### src/rtl/mc_control_if.sv
// Control/status bundle between the multi-cycle controller
// and the MIPS datapath plus unified memory.
interface mc_control_if;
  logic [5:0] opcode;
  logic [5:0] funct;
  logic       zero;
  logic       mem_ready;
  logic [2:0] alu_op;
  logic       alu_src_a;
  logic [1:0] alu_src_b;
  logic       ext_op;
  logic [1:0] pc_src;
  logic       pc_write;
  logic       ir_write;
  logic       i_or_d;
  logic       mem_read;
  logic       mem_write;
  logic       reg_write;
  logic       reg_dst;
  logic       mem_to_reg;
  logic       illegal_instr;
  logic       bus_err;

  modport master (
    input  opcode, funct, zero, mem_ready,
    output alu_op, alu_src_a, alu_src_b, ext_op,
    output pc_src, pc_write, ir_write, i_or_d,
    output mem_read, mem_write, reg_write,
    output reg_dst, mem_to_reg,
    output illegal_instr, bus_err
  );

  modport slave (
    output opcode, funct, zero, mem_ready,
    input  alu_op, alu_src_a, alu_src_b, ext_op,
    input  pc_src, pc_write, ir_write, i_or_d,
    input  mem_read, mem_write, reg_write,
    input  reg_dst, mem_to_reg,
    input  illegal_instr, bus_err
  );
endinterface

### src/rtl/mc_control.sv
// Multi-cycle MIPS control FSM with memory wait
// handling and bus timeout.
module mc_control #(
  parameter int MEM_TIMEOUT = 15
) (
  input  logic clk,
  input  logic rst_n,
  mc_control_if.master bus
);
  localparam int CW =
    (MEM_TIMEOUT > 0) ? $clog2(MEM_TIMEOUT + 1) : 1;
  localparam logic [CW-1:0] LIM = CW'(MEM_TIMEOUT - 1);

  localparam logic [5:0] OP_R     = 6'b000000;
  localparam logic [5:0] OP_LW    = 6'b100011;
  localparam logic [5:0] OP_SW    = 6'b101011;
  localparam logic [5:0] OP_ADDIU = 6'b001001;
  localparam logic [5:0] OP_ORI   = 6'b001101;
  localparam logic [5:0] OP_BEQ   = 6'b000100;
  localparam logic [5:0] OP_J     = 6'b000010;

  localparam logic [5:0] F_ADDU = 6'b100001;
  localparam logic [5:0] F_SUBU = 6'b100011;
  localparam logic [5:0] F_AND  = 6'b100100;
  localparam logic [5:0] F_OR   = 6'b100101;
  localparam logic [5:0] F_SLT  = 6'b101010;

  typedef enum logic [3:0] {
    S_IDLE, S_FETCH, S_DECODE, S_MEMADR,
    S_MEMRD, S_MEMWB, S_MEMWR, S_REXEC,
    S_RWB, S_IEXEC, S_IWB, S_BRANCH, S_JUMP
  } state_e;

  state_e        state_q, state_d, dec_d;
  logic [CW-1:0] cnt_q, cnt_d;
  logic [2:0]    op_q, op_d;
  logic          ext_q, ext_d;
  logic          sw_q, sw_d;
  logic [2:0]    r_op;
  logic          r_ok;
  logic          waiting;
  logic          tmo;

  always_ff @(posedge clk or negedge rst_n) begin
    if (!rst_n) begin
      state_q <= S_IDLE;
      cnt_q   <= '0;
      op_q    <= '0;
      ext_q   <= 1'b0;
      sw_q    <= 1'b0;
    end else begin
      state_q <= state_d;
      cnt_q   <= cnt_d;
      op_q    <= op_d;
      ext_q   <= ext_d;
      sw_q    <= sw_d;
    end
  end

  always_comb begin
    r_ok = 1'b1;
    r_op = 3'b010;
    unique case (1'b1)
      bus.funct == F_ADDU: r_op = 3'b010;
      bus.funct == F_SUBU: r_op = 3'b110;
      bus.funct == F_AND:  r_op = 3'b000;
      bus.funct == F_OR:   r_op = 3'b001;
      bus.funct == F_SLT:  r_op = 3'b111;
      default:             r_ok = 1'b0;
    endcase
  end

  // Falling through to FETCH here means the instruction is illegal
  always_comb begin
    dec_d = S_FETCH;
    unique case (1'b1)
      bus.opcode == OP_R:
        dec_d = r_ok ? S_REXEC : S_FETCH;
      bus.opcode == OP_LW,
      bus.opcode == OP_SW:    dec_d = S_MEMADR;
      bus.opcode == OP_ADDIU,
      bus.opcode == OP_ORI:   dec_d = S_IEXEC;
      bus.opcode == OP_BEQ:   dec_d = S_BRANCH;
      bus.opcode == OP_J:     dec_d = S_JUMP;
      default:                dec_d = S_FETCH;
    endcase
  end

  assign waiting = state_q inside {S_FETCH, S_MEMRD, S_MEMWR};
  assign tmo = (MEM_TIMEOUT != 0) && waiting &&
               !bus.mem_ready && (cnt_q == LIM);

  always_comb begin
    state_d = state_q;
    unique case (state_q)
      S_IDLE:   state_d = S_FETCH;
      S_FETCH:  if (bus.mem_ready) state_d = S_DECODE;
      S_DECODE: state_d = dec_d;
      S_MEMADR: state_d = sw_q ? S_MEMWR : S_MEMRD;
      S_MEMRD: begin
        if (bus.mem_ready) state_d = S_MEMWB;
        else if (tmo)      state_d = S_FETCH;
      end
      S_MEMWR:  if (bus.mem_ready || tmo) state_d = S_FETCH;
      S_REXEC:  state_d = S_RWB;
      S_IEXEC:  state_d = S_IWB;
      default:  state_d = S_FETCH;
    endcase
  end

  // Wait counter restarts whenever a new wait window opens
  assign cnt_d = (state_d != state_q || tmo) ? '0 :
                 bus.mem_ready ? cnt_q : cnt_q + 1'b1;
  assign sw_d  = (state_q == S_DECODE) ?
                 (bus.opcode == OP_SW) : sw_q;
  assign op_d  = (state_q inside {S_REXEC, S_IEXEC}) ?
                 bus.alu_op : op_q;
  assign ext_d = (state_q == S_IEXEC) ? bus.ext_op : ext_q;

  always_comb begin
    bus.alu_op        = 3'b000;
    bus.alu_src_a     = 1'b0;
    bus.alu_src_b     = 2'b00;
    bus.ext_op        = 1'b0;
    bus.pc_src        = 2'b00;
    bus.pc_write      = 1'b0;
    bus.ir_write      = 1'b0;
    bus.i_or_d        = 1'b0;
    bus.mem_read      = 1'b0;
    bus.mem_write     = 1'b0;
    bus.reg_write     = 1'b0;
    bus.reg_dst       = 1'b0;
    bus.mem_to_reg    = 1'b0;
    bus.illegal_instr = 1'b0;
    bus.bus_err       = tmo;
    unique case (state_q)
      S_FETCH: begin
        bus.mem_read  = 1'b1;
        bus.alu_src_b = 2'b01;
        bus.alu_op    = 3'b010;
        bus.pc_write  = bus.mem_ready;
        bus.ir_write  = bus.mem_ready;
      end
      S_DECODE: begin
        bus.alu_src_b     = 2'b11;
        bus.alu_op        = 3'b010;
        bus.ext_op        = 1'b1;
        bus.illegal_instr = (dec_d == S_FETCH);
      end
      S_REXEC: begin
        bus.alu_src_a = 1'b1;
        bus.alu_op    = r_op;
      end
      S_RWB: begin
        bus.reg_write = 1'b1;
        bus.reg_dst   = 1'b1;
        bus.alu_op    = op_q;
      end
      S_MEMADR: begin
        bus.alu_src_a = 1'b1;
        bus.alu_src_b = 2'b10;
        bus.ext_op    = 1'b1;
        bus.alu_op    = 3'b010;
      end
      S_MEMRD: begin
        bus.mem_read = 1'b1;
        bus.i_or_d   = 1'b1;
      end
      S_MEMWB: begin
        bus.reg_write  = 1'b1;
        bus.mem_to_reg = 1'b1;
      end
      S_MEMWR: begin
        bus.mem_write = !tmo;
        bus.i_or_d    = 1'b1;
      end
      S_IEXEC: begin
        bus.alu_src_a = 1'b1;
        bus.alu_src_b = 2'b10;
        bus.ext_op    = (bus.opcode != OP_ORI);
        bus.alu_op    = (bus.opcode == OP_ORI) ?
                        3'b001 : 3'b010;
      end
      S_IWB: begin
        bus.reg_write = 1'b1;
        bus.ext_op    = ext_q;
        bus.alu_op    = op_q;
      end
      S_BRANCH: begin
        bus.alu_src_a = 1'b1;
        bus.alu_op    = 3'b110;
        bus.pc_src    = 2'b01;
        bus.pc_write  = bus.zero;
      end
      S_JUMP: begin
        bus.pc_src   = 2'b10;
        bus.pc_write = 1'b1;
      end
      default: ;
    endcase
  end
endmodule
### src/flat_wrapper.sv
// flat-port wrapper written by rule: the top's interface ports become plain ports
module mc_control_flat 
#(
  parameter int MEM_TIMEOUT = 15
)
  (clk, rst_n, bus_opcode, bus_funct, bus_zero, bus_mem_ready, bus_alu_op, bus_alu_src_a, bus_alu_src_b, bus_ext_op, bus_pc_src, bus_pc_write, bus_ir_write, bus_i_or_d, bus_mem_read, bus_mem_write, bus_reg_write, bus_reg_dst, bus_mem_to_reg, bus_illegal_instr, bus_bus_err);
  mc_control_if bus_i ();
  input  logic clk;
  input  logic rst_n;
  input wire logic [$bits(bus_i.opcode)-1:0] bus_opcode;
  input wire logic [$bits(bus_i.funct)-1:0] bus_funct;
  input wire logic [$bits(bus_i.zero)-1:0] bus_zero;
  input wire logic [$bits(bus_i.mem_ready)-1:0] bus_mem_ready;
  output wire logic [$bits(bus_i.alu_op)-1:0] bus_alu_op;
  output wire logic [$bits(bus_i.alu_src_a)-1:0] bus_alu_src_a;
  output wire logic [$bits(bus_i.alu_src_b)-1:0] bus_alu_src_b;
  output wire logic [$bits(bus_i.ext_op)-1:0] bus_ext_op;
  output wire logic [$bits(bus_i.pc_src)-1:0] bus_pc_src;
  output wire logic [$bits(bus_i.pc_write)-1:0] bus_pc_write;
  output wire logic [$bits(bus_i.ir_write)-1:0] bus_ir_write;
  output wire logic [$bits(bus_i.i_or_d)-1:0] bus_i_or_d;
  output wire logic [$bits(bus_i.mem_read)-1:0] bus_mem_read;
  output wire logic [$bits(bus_i.mem_write)-1:0] bus_mem_write;
  output wire logic [$bits(bus_i.reg_write)-1:0] bus_reg_write;
  output wire logic [$bits(bus_i.reg_dst)-1:0] bus_reg_dst;
  output wire logic [$bits(bus_i.mem_to_reg)-1:0] bus_mem_to_reg;
  output wire logic [$bits(bus_i.illegal_instr)-1:0] bus_illegal_instr;
  output wire logic [$bits(bus_i.bus_err)-1:0] bus_bus_err;
  assign bus_i.opcode = bus_opcode;
  assign bus_i.funct = bus_funct;
  assign bus_i.zero = bus_zero;
  assign bus_i.mem_ready = bus_mem_ready;
  assign bus_alu_op = bus_i.alu_op;
  assign bus_alu_src_a = bus_i.alu_src_a;
  assign bus_alu_src_b = bus_i.alu_src_b;
  assign bus_ext_op = bus_i.ext_op;
  assign bus_pc_src = bus_i.pc_src;
  assign bus_pc_write = bus_i.pc_write;
  assign bus_ir_write = bus_i.ir_write;
  assign bus_i_or_d = bus_i.i_or_d;
  assign bus_mem_read = bus_i.mem_read;
  assign bus_mem_write = bus_i.mem_write;
  assign bus_reg_write = bus_i.reg_write;
  assign bus_reg_dst = bus_i.reg_dst;
  assign bus_mem_to_reg = bus_i.mem_to_reg;
  assign bus_illegal_instr = bus_i.illegal_instr;
  assign bus_bus_err = bus_i.bus_err;
  mc_control #(.MEM_TIMEOUT(MEM_TIMEOUT)) u_core (.clk(clk), .rst_n(rst_n), .bus(bus_i));
endmodule
### config.mk
export PLATFORM = asap7
export DESIGN_NAME = mc_control_flat
export DESIGN_NICKNAME = d
export VERILOG_FILES = /design/src/rtl/mc_control_if.sv /design/src/rtl/mc_control.sv /design/src/flat_wrapper.sv
export SDC_FILE = /design/constraint.sdc
export NUM_CORES = 1
export LEC_CHECK = 0
export ABC_AREA = 1
export BUFFER_PORTS_ARGS = -buffer_cell BUFx3_ASAP7_75t_R
export CAP_MARGIN = 5
export CELL_PAD_IN_SITES_DETAIL_PLACEMENT = 1
export CELL_PAD_IN_SITES_GLOBAL_PLACEMENT = 2
export CORE_ASPECT_RATIO = 1.5
export CORE_MARGIN = 2
export CORE_UTILIZATION = 37
export CORNER = BC
export DETAILED_ROUTE_END_ITERATION = 8
export HOLD_SLACK_MARGIN = 12.0
export PLACE_DENSITY_LB_ADDON = 0.2
export SLEW_MARGIN = 20
export SYNTH_ARGS = -nofsm -noshare
export SYNTH_HDL_FRONTEND = slang
export SYNTH_SLANG_ARGS = --single-unit
### constraint.sdc
# times in ps, capacitances in fF
create_clock -name clk -period 270 [get_ports clk]
set_input_delay 27 -clock clk [delete_from_list [all_inputs] [get_ports clk]]
set_output_delay 27 -clock clk [all_outputs]
set_load 5 [all_outputs]
==> impl_metrics.toml, run 1 <==
[run_status]
status = "finished clean"

[detailed_routing]
wl_m4_um = 41
route.detailed.wl_per_inst_um = 1.95
route.antenna.remaining_nets = 0
vias_per_cell = 5.59
maxUsedRoutingLayer = "M5"
detailedRoute.firstIterationViolations = 21
dr.pass1.iters = 2
overall_routed_net_length_um = 590
num_vias = 1695
m3_length_um = 350
wl_m2_um = 172
drc_errors = 0

[synthesis]
yosys_warnings = 1
synth.avg_cell_area_sq_um = 0.120
synth_seq_area_share_pct = 22.7
mappedNetlistArea_sq_um = 21.7
synthCells = 180
synth_async_sr_flop_share_pct = 100
postSynth.topFlopCell = "DFFASRHQNx1_ASAP7_75t_R"
synth-seq-cells = 13
ys_types = 32

[worst_setup_path]
worst-r2r-cell-count = 11
critical_path_peak_fanout = 8
setup.reg_to_reg.worst_slack_ps = 39
path_delay_family = "buffers and inverters"
cp-end-kind = "output port"
worst_ep_required_time_ps = 243
startpoint_type = "flip-flop"
worstReg2RegEnd = "u_core.cnt_q[0]"
critical-path-slowest-cell = "DFFASRHQNx1_ASAP7_75t_R"
worst-path-buf-inv = 4
path_class = "flip-flop to output port"
rr_startpoint = "u_core.state_q[3]"
critical_path.cell_chain = "BUFx3, NAND2x1, INVx1, NOR2x1, AO21x1, NOR2x1, OA211x2, INVx1, BUFx3"
critical_path_s_largest_stage_delay_ps = 41
crit_arrival_ps = 227

[clock_network]
clock-root-buffer = "BUFx2_ASAP7_75t_R"
cts_inserted_buffers = 3
clkSlewWorstSetupHoldPaths_ps = 19
cts_max_level = 1
clock-sinks = 13
cts_resized = 0
ctsLongestPathBuffers = 2
clk_latency_ps = 31
tritoncts_clock_tree = "built"

[finish]
areaGrowthSynthToFinish_pct = 27.2
num_antenna_cells = 0
layout.area.seq_sq_um = 4.93
fillCellCount = 440
area_of_the_multi_input_gates_sq_um = 14.6
postLayoutCoreUtil_pct = 48.8
final_area_sq_um = 27.6
layout.nets = 252
drive_above_1_share_pct = 33.6

[sta]
timing.final.setup_violations = 0
finClkSkew_ps = 2.00
rsz0062_at_grt = "false"
finalSetupTns_ps = 0
transition_time_of_the_tightest_slew_check_pin_ps = 48.6
min_period_over_period_pct = 94.0
hold_slack_ps = 18.8
setup_ws_ps = 16.2
hold_viol = 0
max_clock_freq_mhz = 3940
drv_slew = 0
worst_slew_margin_relative_to_its_limit_pct = 84.8
post_layout_min_period_ps = 254

[global_route]
total_grt_overflow = 0
grt_pass1_wl_um = 901
groute.usage.overall_pct = 5.33
first_global_vias = 1794
maximum_number_of_pins_on_one_net_before_global_route_repair = 14

[floorplanning]
row_count = 34
die_width_um = 10.2
chipHeight_um = 13.4
io_pins = 35
initial_core_util_pct = 38.3
die-area_sq_um = 137
coreArea_sq_um = 56.5

[place]
post_dp_cell_area_sq_um = 26.7
detailedPlacementHpwl_um = 509
pre_cts_ws_ps = 39.3
gp_congestion = 0.546
port_buffers = 34

[min_path]
min_path_type = "input pin to asynchronous set/reset pin"

[power_and_ir_drop]
power-per-cell-area_nw_per_um2 = 27500
reported_leakage_power_nw = 15.8
ir_worst_vdd_v = 0.00383

[job]
maxCapViolCount = 0
==> Yosys cell counts, types with 4 or more instances <==
cell type / count / area (sq um)
AOI21x1_ASAP7_75t_R: 9 / 1.05
AO21x1_ASAP7_75t_R: 13 / 1.14
DFFASRHQNx1_ASAP7_75t_R: 13 / 4.93
NAND2x2_ASAP7_75t_R: 6 / 0.875
NAND3x1_ASAP7_75t_R: 4 / 0.642
OAI21x1_ASAP7_75t_R: 5 / 0.583
NOR2x1_ASAP7_75t_R: 33 / 2.89
NAND2x1_ASAP7_75t_R: 22 / 1.92
NOR3x1_ASAP7_75t_R: 6 / 0.962
INVx1_ASAP7_75t_R: 22 / 0.962
AND3x1_ASAP7_75t_R: 6 / 0.525
NOR2x2_ASAP7_75t_R: 10 / 1.46
==> tightest hold or removal path, stage by stage <==
cell	delay (ps)
BUFx2_ASAP7_75t_R	10
BUFx3_ASAP7_75t_R	11
BUFx2_ASAP7_75t_R	26
==> stage by stage <==
step,std cells,total power [mW]
CTS,299,0.749
global route,303,0.786
finish,303,0.758
detailed placement,293,0.702
floorplan,192,0.604
global placement,293,0.696
==> repair_timing <==
action,4_1_cts,5_1_grt
setup endpoints to repair,0,1
setup buffers,0,4
hold buffers,2,0
endpoints found under the hold margin,13,0
==> how the worst max path moves through the flow <==
stage	startpoint	end	slack (ps)	cells past startpoint
after CTS	u_core.state_q[0]	bus_alu_op[1]	2	8
after floorplan	u_core.state_q[2]	u_core.cnt_q[0]	71	11
final	u_core.state_q[1]	bus_alu_op[1]	16	9
after global routing	u_core.state_q[1]	bus_alu_op[1]	9	9
after detailed placement	u_core.state_q[0]	u_core.cnt_q[0]	39	11
after global placement	u_core.state_q[0]	u_core.cnt_q[2]	42	11
==> flip-flops by register name (all words and copies together), names as in the netlist <==
| register | flops |
|---|---|
| u_core.cnt_q | 4 |
| u_core.ext_q | 1 |
| u_core.op_q | 3 |
| u_core.state_q | 4 |
| u_core.sw_q | 1 |
==> report_power, final <==
part / switching (mW) / internal [mW]
clock network: 0.0250 / 0.0197
registers: 0.0193 / 0.0914
logic: 0.384 / 0.218
total: 0.429 / 0.329
==> cells in the final DEF (no fill, tap or decap) <==
master | synthesis | routed
NAND2x1_ASAP7_75t_R | 22 | 22
INVx1_ASAP7_75t_R | 22 | 22
AND3x1_ASAP7_75t_R | 6 | 6
OAI21x1_ASAP7_75t_R | 5 | 5
AND2x2_ASAP7_75t_R | 3 | 3
BUFx3_ASAP7_75t_R | 0 | 40
INVx2_ASAP7_75t_R | 2 | 2
DFFASRHQNx1_ASAP7_75t_R | 13 | 13
INVx6_ASAP7_75t_R | 1 | 1
AO31x2_ASAP7_75t_R | 1 | 1
INVx8_ASAP7_75t_R | 1 | 1
OR3x1_ASAP7_75t_R | 2 | 2
AOI21x1_ASAP7_75t_R | 9 | 9
AND2x4_ASAP7_75t_R | 1 | 1
XNOR2x2_ASAP7_75t_R | 1 | 1
NOR2x1_ASAP7_75t_R | 33 | 33
XOR2x2_ASAP7_75t_R | 1 | 1
BUFx6f_ASAP7_75t_R | 3 | 1
OR2x2_ASAP7_75t_R | 2 | 2
NOR2x2_ASAP7_75t_R | 10 | 10
NAND2x2_ASAP7_75t_R | 6 | 6
AO32x1_ASAP7_75t_R | 1 | 1
NAND3x1_ASAP7_75t_R | 4 | 4
AND4x1_ASAP7_75t_R | 3 | 3
AO221x1_ASAP7_75t_R | 3 | 3
TIEHIx1_ASAP7_75t_R | 1 | 13
OA21x2_ASAP7_75t_R | 1 | 1
OA211x2_ASAP7_75t_R | 1 | 1
BUFx2_ASAP7_75t_R | 0 | 6
INVx4_ASAP7_75t_R | 1 | 1
AO22x1_ASAP7_75t_R | 1 | 1
NOR3x1_ASAP7_75t_R | 6 | 6
AO21x1_ASAP7_75t_R | 13 | 13
==> per-layer routing <==
metal | global-route usage [%] | vias up
M5 | 2.02 | 0
M1 | - | 674
M7 | 0 | -
M4 | 1.86 | 19
M2 | 7.81 | 936
M6 | 0 | 0
M3 | 13.6 | 66
==> logic make-up after synthesis <==
kind of cell | count (synthesis) | synth area share (%)
buf+inv | 31 | 9.83
xor+xnor | 2 | 1.48
other cells | 1 | 0.202
flops | 13 | 22.7
simple gates | 98 | 47.7
compound gates | 35 | 18.0
==> final cells by class <==
class	count	area share (%)
flip-flops and latches	13	17.9
inverters	27	5.19
tie cells	13	2.06
well taps	68	7.20
repair buffers	43	13.8
clock buffers	4	1.06
multi-input cells	135	52.9
No activity file was read; power rests on OpenSTA's default activity.
==> run 2, diff against run 1 <==
Settings changed: CORE_ASPECT_RATIO 1.5 to 1.1.
==> run 2 against run 1 <==
Combinational power up 0.8%. Largest cell class unchanged. Setup slack better by 8.3 ps. Non-clock buffer count up 4. Utilization up 0.080 points. Clock-buffer cell count unchanged. Sequential power about the same.
==> impl_metrics.toml, run 2 (synthesis results as in run 1) <==
[floorplanning]
row_count = 29
die-area_sq_um = 136
chipHeight_um = 12.0
coreArea_sq_um = 56.7
io_pins = 35
initial_core_util_pct = 38.2
die_width_um = 11.3

[global_route]
first_global_vias = 1658
groute.usage.overall_pct = 4.89
total_grt_overflow = 0
maximum_number_of_pins_on_one_net_before_global_route_repair = 14
grt_pass1_wl_um = 851

[place]
port_buffers = 34
gp_congestion = 0.548
detailedPlacementHpwl_um = 461

[sta]
rsz0062_at_grt = "false"
finClkSkew_ps = 1.82
worst_slew_margin_relative_to_its_limit_pct = 86.3
transition_time_of_the_tightest_slew_check_pin_ps = 44.0
timing.final.setup_violations = 0
min_period_over_period_pct = 90.9
hold_slack_ps = 20.2
hold_viol = 0
finalSetupTns_ps = 0
drv_slew = 0
max_clock_freq_mhz = 4070
post_layout_min_period_ps = 245

[clock_network]
cts_inserted_buffers = 3
tritoncts_clock_tree = "built"
clk_latency_ps = 31
clkSlewWorstSetupHoldPaths_ps = 19
clock-root-buffer = "BUFx2_ASAP7_75t_R"
clock-sinks = 13
cts_max_level = 1
ctsLongestPathBuffers = 2
cts_resized = 0

[detailed_routing]
overall_routed_net_length_um = 532
detailedRoute.firstIterationViolations = 42
drc_errors = 0
route.antenna.remaining_nets = 0
num_vias = 1657
vias_per_cell = 5.58
dr.pass1.iters = 2
route.detailed.wl_per_inst_um = 1.79

[worst_setup_path]
startpoint_type = "flip-flop"
path_class = "flip-flop to output port"
setup.reg_to_reg.worst_slack_ps = 50
rr_startpoint = "u_core.state_q[1]"
worst-r2r-cell-count = 11
critical_path_peak_fanout = 8
crit_arrival_ps = 218
cp-end-kind = "output port"
worstReg2RegEnd = "u_core.cnt_q[1]"
worst_ep_required_time_ps = 243

[power_and_ir_drop]
clock_group_share_of_total_power_pct = 5.9
sw_frac_of_total_pct = 55.6
ir_worst_vdd_v = 0.00504
power.internal_mw = 0.339
reported_leakage_power_nw = 16.4
sw_power_mw = 0.425
power.sequential.fraction_pct = 14.7
power-per-cell-area_nw_per_um2 = 27600
logic_gate_share_of_total_power_pct = 79.5

[finish]
areaGrowthSynthToFinish_pct = 27.7
fillCellCount = 425
area_of_the_multi_input_gates_sq_um = 14.6
postLayoutCoreUtil_pct = 48.8
layout.nets = 256
layout.area.seq_sq_um = 4.93
layout_common_cells = "43 x BUFx3_ASAP7_75t_R, 33 x NOR2x1_ASAP7_75t_R, 22 x NAND2x1_ASAP7_75t_R, 22 x INVx1_ASAP7_75t_R"
layout_commonest_cell = "BUFx3_ASAP7_75t_R"
drive_above_1_share_pct = 34.7
layout_top_registers = "u_core.cnt_q: 4 flops, u_core.state_q: 4 flops, u_core.op_q: 3 flops"
num_antenna_cells = 0

[run_status]
status = "finished clean"

[job]
maxCapViolCount = 0

[min_path]
min_path_type = "input pin to asynchronous set/reset pin"
run 2: cell count changes in the layout (fill, tap and decap cells not counted):
cell / before / now
BUFx3_ASAP7_75t_R: 40 / 43
BUFx6f_ASAP7_75t_R: 1 / 2
run 2: worst max-delay path: stages, from the launching register on:
cell and delay, ps:
DFFASRHQNx1_ASAP7_75t_R 42, BUFx3_ASAP7_75t_R 26, NAND2x1_ASAP7_75t_R 25, NOR2x1_ASAP7_75t_R 18, AO21x1_ASAP7_75t_R 21, NOR2x1_ASAP7_75t_R 7
OA211x2_ASAP7_75t_R 22, INVx1_ASAP7_75t_R 6, BUFx3_ASAP7_75t_R 16
run 2: worst max path at each step:
stage                            startpoint         endpoint  slack [ps]  depth (start not counted)
after floorplan           u_core.state_q[2]  u_core.cnt_q[0]          71                         11
after global placement    u_core.state_q[0]    bus_alu_op[1]          43                          8
after detailed placement  u_core.state_q[0]    bus_alu_op[1]          38                          8
after CTS                 u_core.state_q[0]    bus_alu_op[1]           1                          8
after global routing      u_core.state_q[2]    bus_alu_op[1]          18                          8
final                     u_core.state_q[2]    bus_alu_op[1]          25                          8
run 2: power groups by stage:
stage          clock network, mW  registers (mW)  logic (mW)
2_1_floorplan                  0           0.109       0.496
3_3_place_gp                   0           0.128       0.566
3_5_place_dp                   0           0.129       0.570
4_1_cts                   0.0465           0.128       0.572
5_1_grt                   0.0481           0.113       0.633
6_report                  0.0449           0.112       0.607
run 2: metrics by stage:
| step | area, sq um | worst slack [ps] | instances | power, mW |
|---|---|---|---|---|
| floorplan | 22.2 | 70.5 | 192 | 0.604 |
| detailed placement | 26.4 | 38.1 | 283 | 0.699 |
| CTS | 26.9 | 1.01 | 289 | 0.746 |
| finish | 27.7 | 24.6 | 297 | 0.764 |
| global placement | 26.4 | 42.7 | 283 | 0.695 |
| global route | 27.7 | 17.6 | 297 | 0.795 |
run 2: area by class of cell:
class,count,area share (%)
multi-input cells,135,52.6
flip-flops and latches,13,17.8
repair buffers,47,15.2
well taps,58,6.11
inverters,27,5.16
tie cells,13,2.05
clock buffers,4,1.05
run 2: layer usage:
| layer | track usage (%) | vias up | routed length [um] |
|---|---|---|---|
| M1 | - | 682 | - |
| M6 | 0 | 0 | 0 |
| M4 | 2.22 | 18 | 45 |
| M2 | 9.44 | 902 | 197 |
| M3 | 10.5 | 55 | 274 |
| M5 | 1.42 | 0 | 16 |
| M7 | 0 | - | 0 |
run 2: repair_timing:
action / CTS / global route
setup buffers: 0 / 8
setup endpoints to repair: 0 / 1
hold buffers: 2 / 0
hold endpoints to repair: 13 / 0
==> run 3, diff against run 2 <==
Settings changed: BUFFER_PORTS_ARGS -buffer_cell BUFx3_ASAP7_75t_R to not set, CORE_UTILIZATION 37 to 42, DONT_BUFFER_PORTS set to 1.
==> run 3 against run 2 <==
Largest cell class unchanged. Sequential power increased by 5%. Cell count decreased by 13%. Routed wire length decreased by 0.75%. Die area decreased by 7.9%. Critical path depth decreased by 1.
==> impl_metrics.toml, run 3 (synthesis results as in run 1) <==
[sta]
finClkSkew_ps = 1.91
hold_slack_ps = 15.3
hold_viol = 0
max_clock_freq_mhz = 3860
rsz0062_at_grt = "false"
setup_ws_ps = 10.7
drv_slew = 0
finalSetupTns_ps = 0
transition_time_of_the_tightest_slew_check_pin_ps = 78.0
worst_slew_margin_relative_to_its_limit_pct = 75.6
timing.final.setup_violations = 0
min_period_over_period_pct = 96.0
post_layout_min_period_ps = 259

[finish]
layout.cells.non_filler = 257
fillCellCount = 374
layout_common_cells = "33 x NOR2x1_ASAP7_75t_R, 22 x NAND2x1_ASAP7_75t_R, 22 x INVx1_ASAP7_75t_R"
layout_top_registers = "u_core.cnt_q: 4 flops, u_core.state_q: 4 flops, u_core.op_q: 3 flops"
final_area_sq_um = 24.4
layout_commonest_cell = "NOR2x1_ASAP7_75t_R"
postLayoutCoreUtil_pct = 49.6
layout.nets = 220
drive_above_1_share_pct = 23.2
areaGrowthSynthToFinish_pct = 12.6
num_antenna_cells = 0

[floorplanning]
die-area_sq_um = 125
coreArea_sq_um = 49.2
die_width_um = 10.8
row_count = 27
io_pins = 35
initial_core_util_pct = 44.0
chipHeight_um = 11.5

[power_and_ir_drop]
fin_total_pwr_mw = 0.706
sw_power_mw = 0.411
clock_group_share_of_total_power_pct = 9.6
sw_frac_of_total_pct = 58.1
logic_gate_share_of_total_power_pct = 73.7
power.sequential.fraction_pct = 16.7
power.internal_mw = 0.296
power-per-cell-area_nw_per_um2 = 29000
ir_worst_vdd_v = 0.00493
reported_leakage_power_nw = 13.1

[worst_setup_path]
startpoint_type = "flip-flop"
critical_path_peak_fanout = 6
cp-end-kind = "output port"
crit_arrival_ps = 232
worst_ep_required_time_ps = 243
setup.reg_to_reg.worst_slack_ps = 38
path_class = "flip-flop to output port"

[detailed_routing]
drc_errors = 0
overall_routed_net_length_um = 528
detailedRoute.firstIterationViolations = 36
vias_per_cell = 6.15
num_vias = 1580
route.detailed.wl_per_inst_um = 2.05
route.antenna.remaining_nets = 0
dr.pass1.iters = 3

[clock_network]
clk_latency_ps = 32
cts_max_level = 1
clkSlewWorstSetupHoldPaths_ps = 21
clock-sinks = 13
clock-root-buffer = "BUFx2_ASAP7_75t_R"
cts_resized = 0
tritoncts_clock_tree = "built"
ctsLongestPathBuffers = 2
cts_inserted_buffers = 3

[min_path]
min_path_type = "input pin to flip-flop"

[place]
gp_congestion = 0.534
post_dp_cell_area_sq_um = 23.3
detailedPlacementHpwl_um = 454
port_buffers = 0
pre_cts_ws_ps = 38.8
numPlacedInstances = 245

[global_route]
first_global_vias = 1606
maximum_number_of_pins_on_one_net_before_global_route_repair = 14
total_grt_overflow = 0
groute.usage.overall_pct = 5.13
grt_pass1_wl_um = 825

[run_status]
status = "finished clean"

[job]
maxCapViolCount = 0
[run 3: cell count changes in the layout (fill, tap and decap cells not counted), sizes merged]
cell | before | now
BUF | 51 | 15
[run 3: layout make-up]
class | instances | area (sq um) | area share [%]
inverter | 27 | 1.43 | 5.86
tie | 13 | 0.569 | 2.33
multi-input combinational | 135 | 14.6 | 59.7
tap | 54 | 1.57 | 6.46
timing repair buffer | 11 | 0.875 | 3.59
sequential | 13 | 4.93 | 20.2
clock buffer | 4 | 0.452 | 1.85
[run 3: worst paths after layout]
path                                   start                 to  cells past startpoint
max                        u_core.state_q[3]      bus_alu_op[1]                      7
min                            bus_mem_ready  u_core.state_q[2]                      5
max reg2reg                u_core.state_q[3]    u_core.cnt_q[1]                      9
min reg2reg                   u_core.op_q[2]     u_core.op_q[2]                      2
max in group asynchronous              rst_n        u_core.sw_q                      3
min in group asynchronous              rst_n    u_core.cnt_q[1]                      3
[run 3: worst max-delay path: stages (launching register included)]
cell and delay (ps):
DFFASRHQNx1_ASAP7_75t_R 75, INVx4_ASAP7_75t_R 19, NAND2x1_ASAP7_75t_R 16, NOR2x1_ASAP7_75t_R 17, AO21x1_ASAP7_75t_R 17, NOR2x1_ASAP7_75t_R 7
OA211x2_ASAP7_75t_R 28, INVx1_ASAP7_75t_R 19
[run 3: timing repair]
item,in CTS,in global routing
hold endpoints to repair,15,0
setup endpoints to repair,0,1
setup buffers,0,2
hold buffers,6,0
[run 3: routing by layer]
layer	vias to the layer above	GRT usage, %	wire length, um
M6	0	0	0
M7	-	0	0
M1	610	-	-
M3	75	11.6	278
M5	0	1.72	26
M2	866	8.87	175
M4	29	2.48	47
[run 3: power groups by stage]
| stage | clock network, mW | logic (mW) | registers (mW) |
|---|---|---|---|
| floorplan | 0 | 0.496 | 0.109 |
| global placement | 0 | 0.501 | 0.127 |
| detailed placement | 0 | 0.505 | 0.127 |
| CTS | 0.0683 | 0.511 | 0.125 |
| global route | 0.0703 | 0.543 | 0.119 |
| finish | 0.0678 | 0.521 | 0.118 |
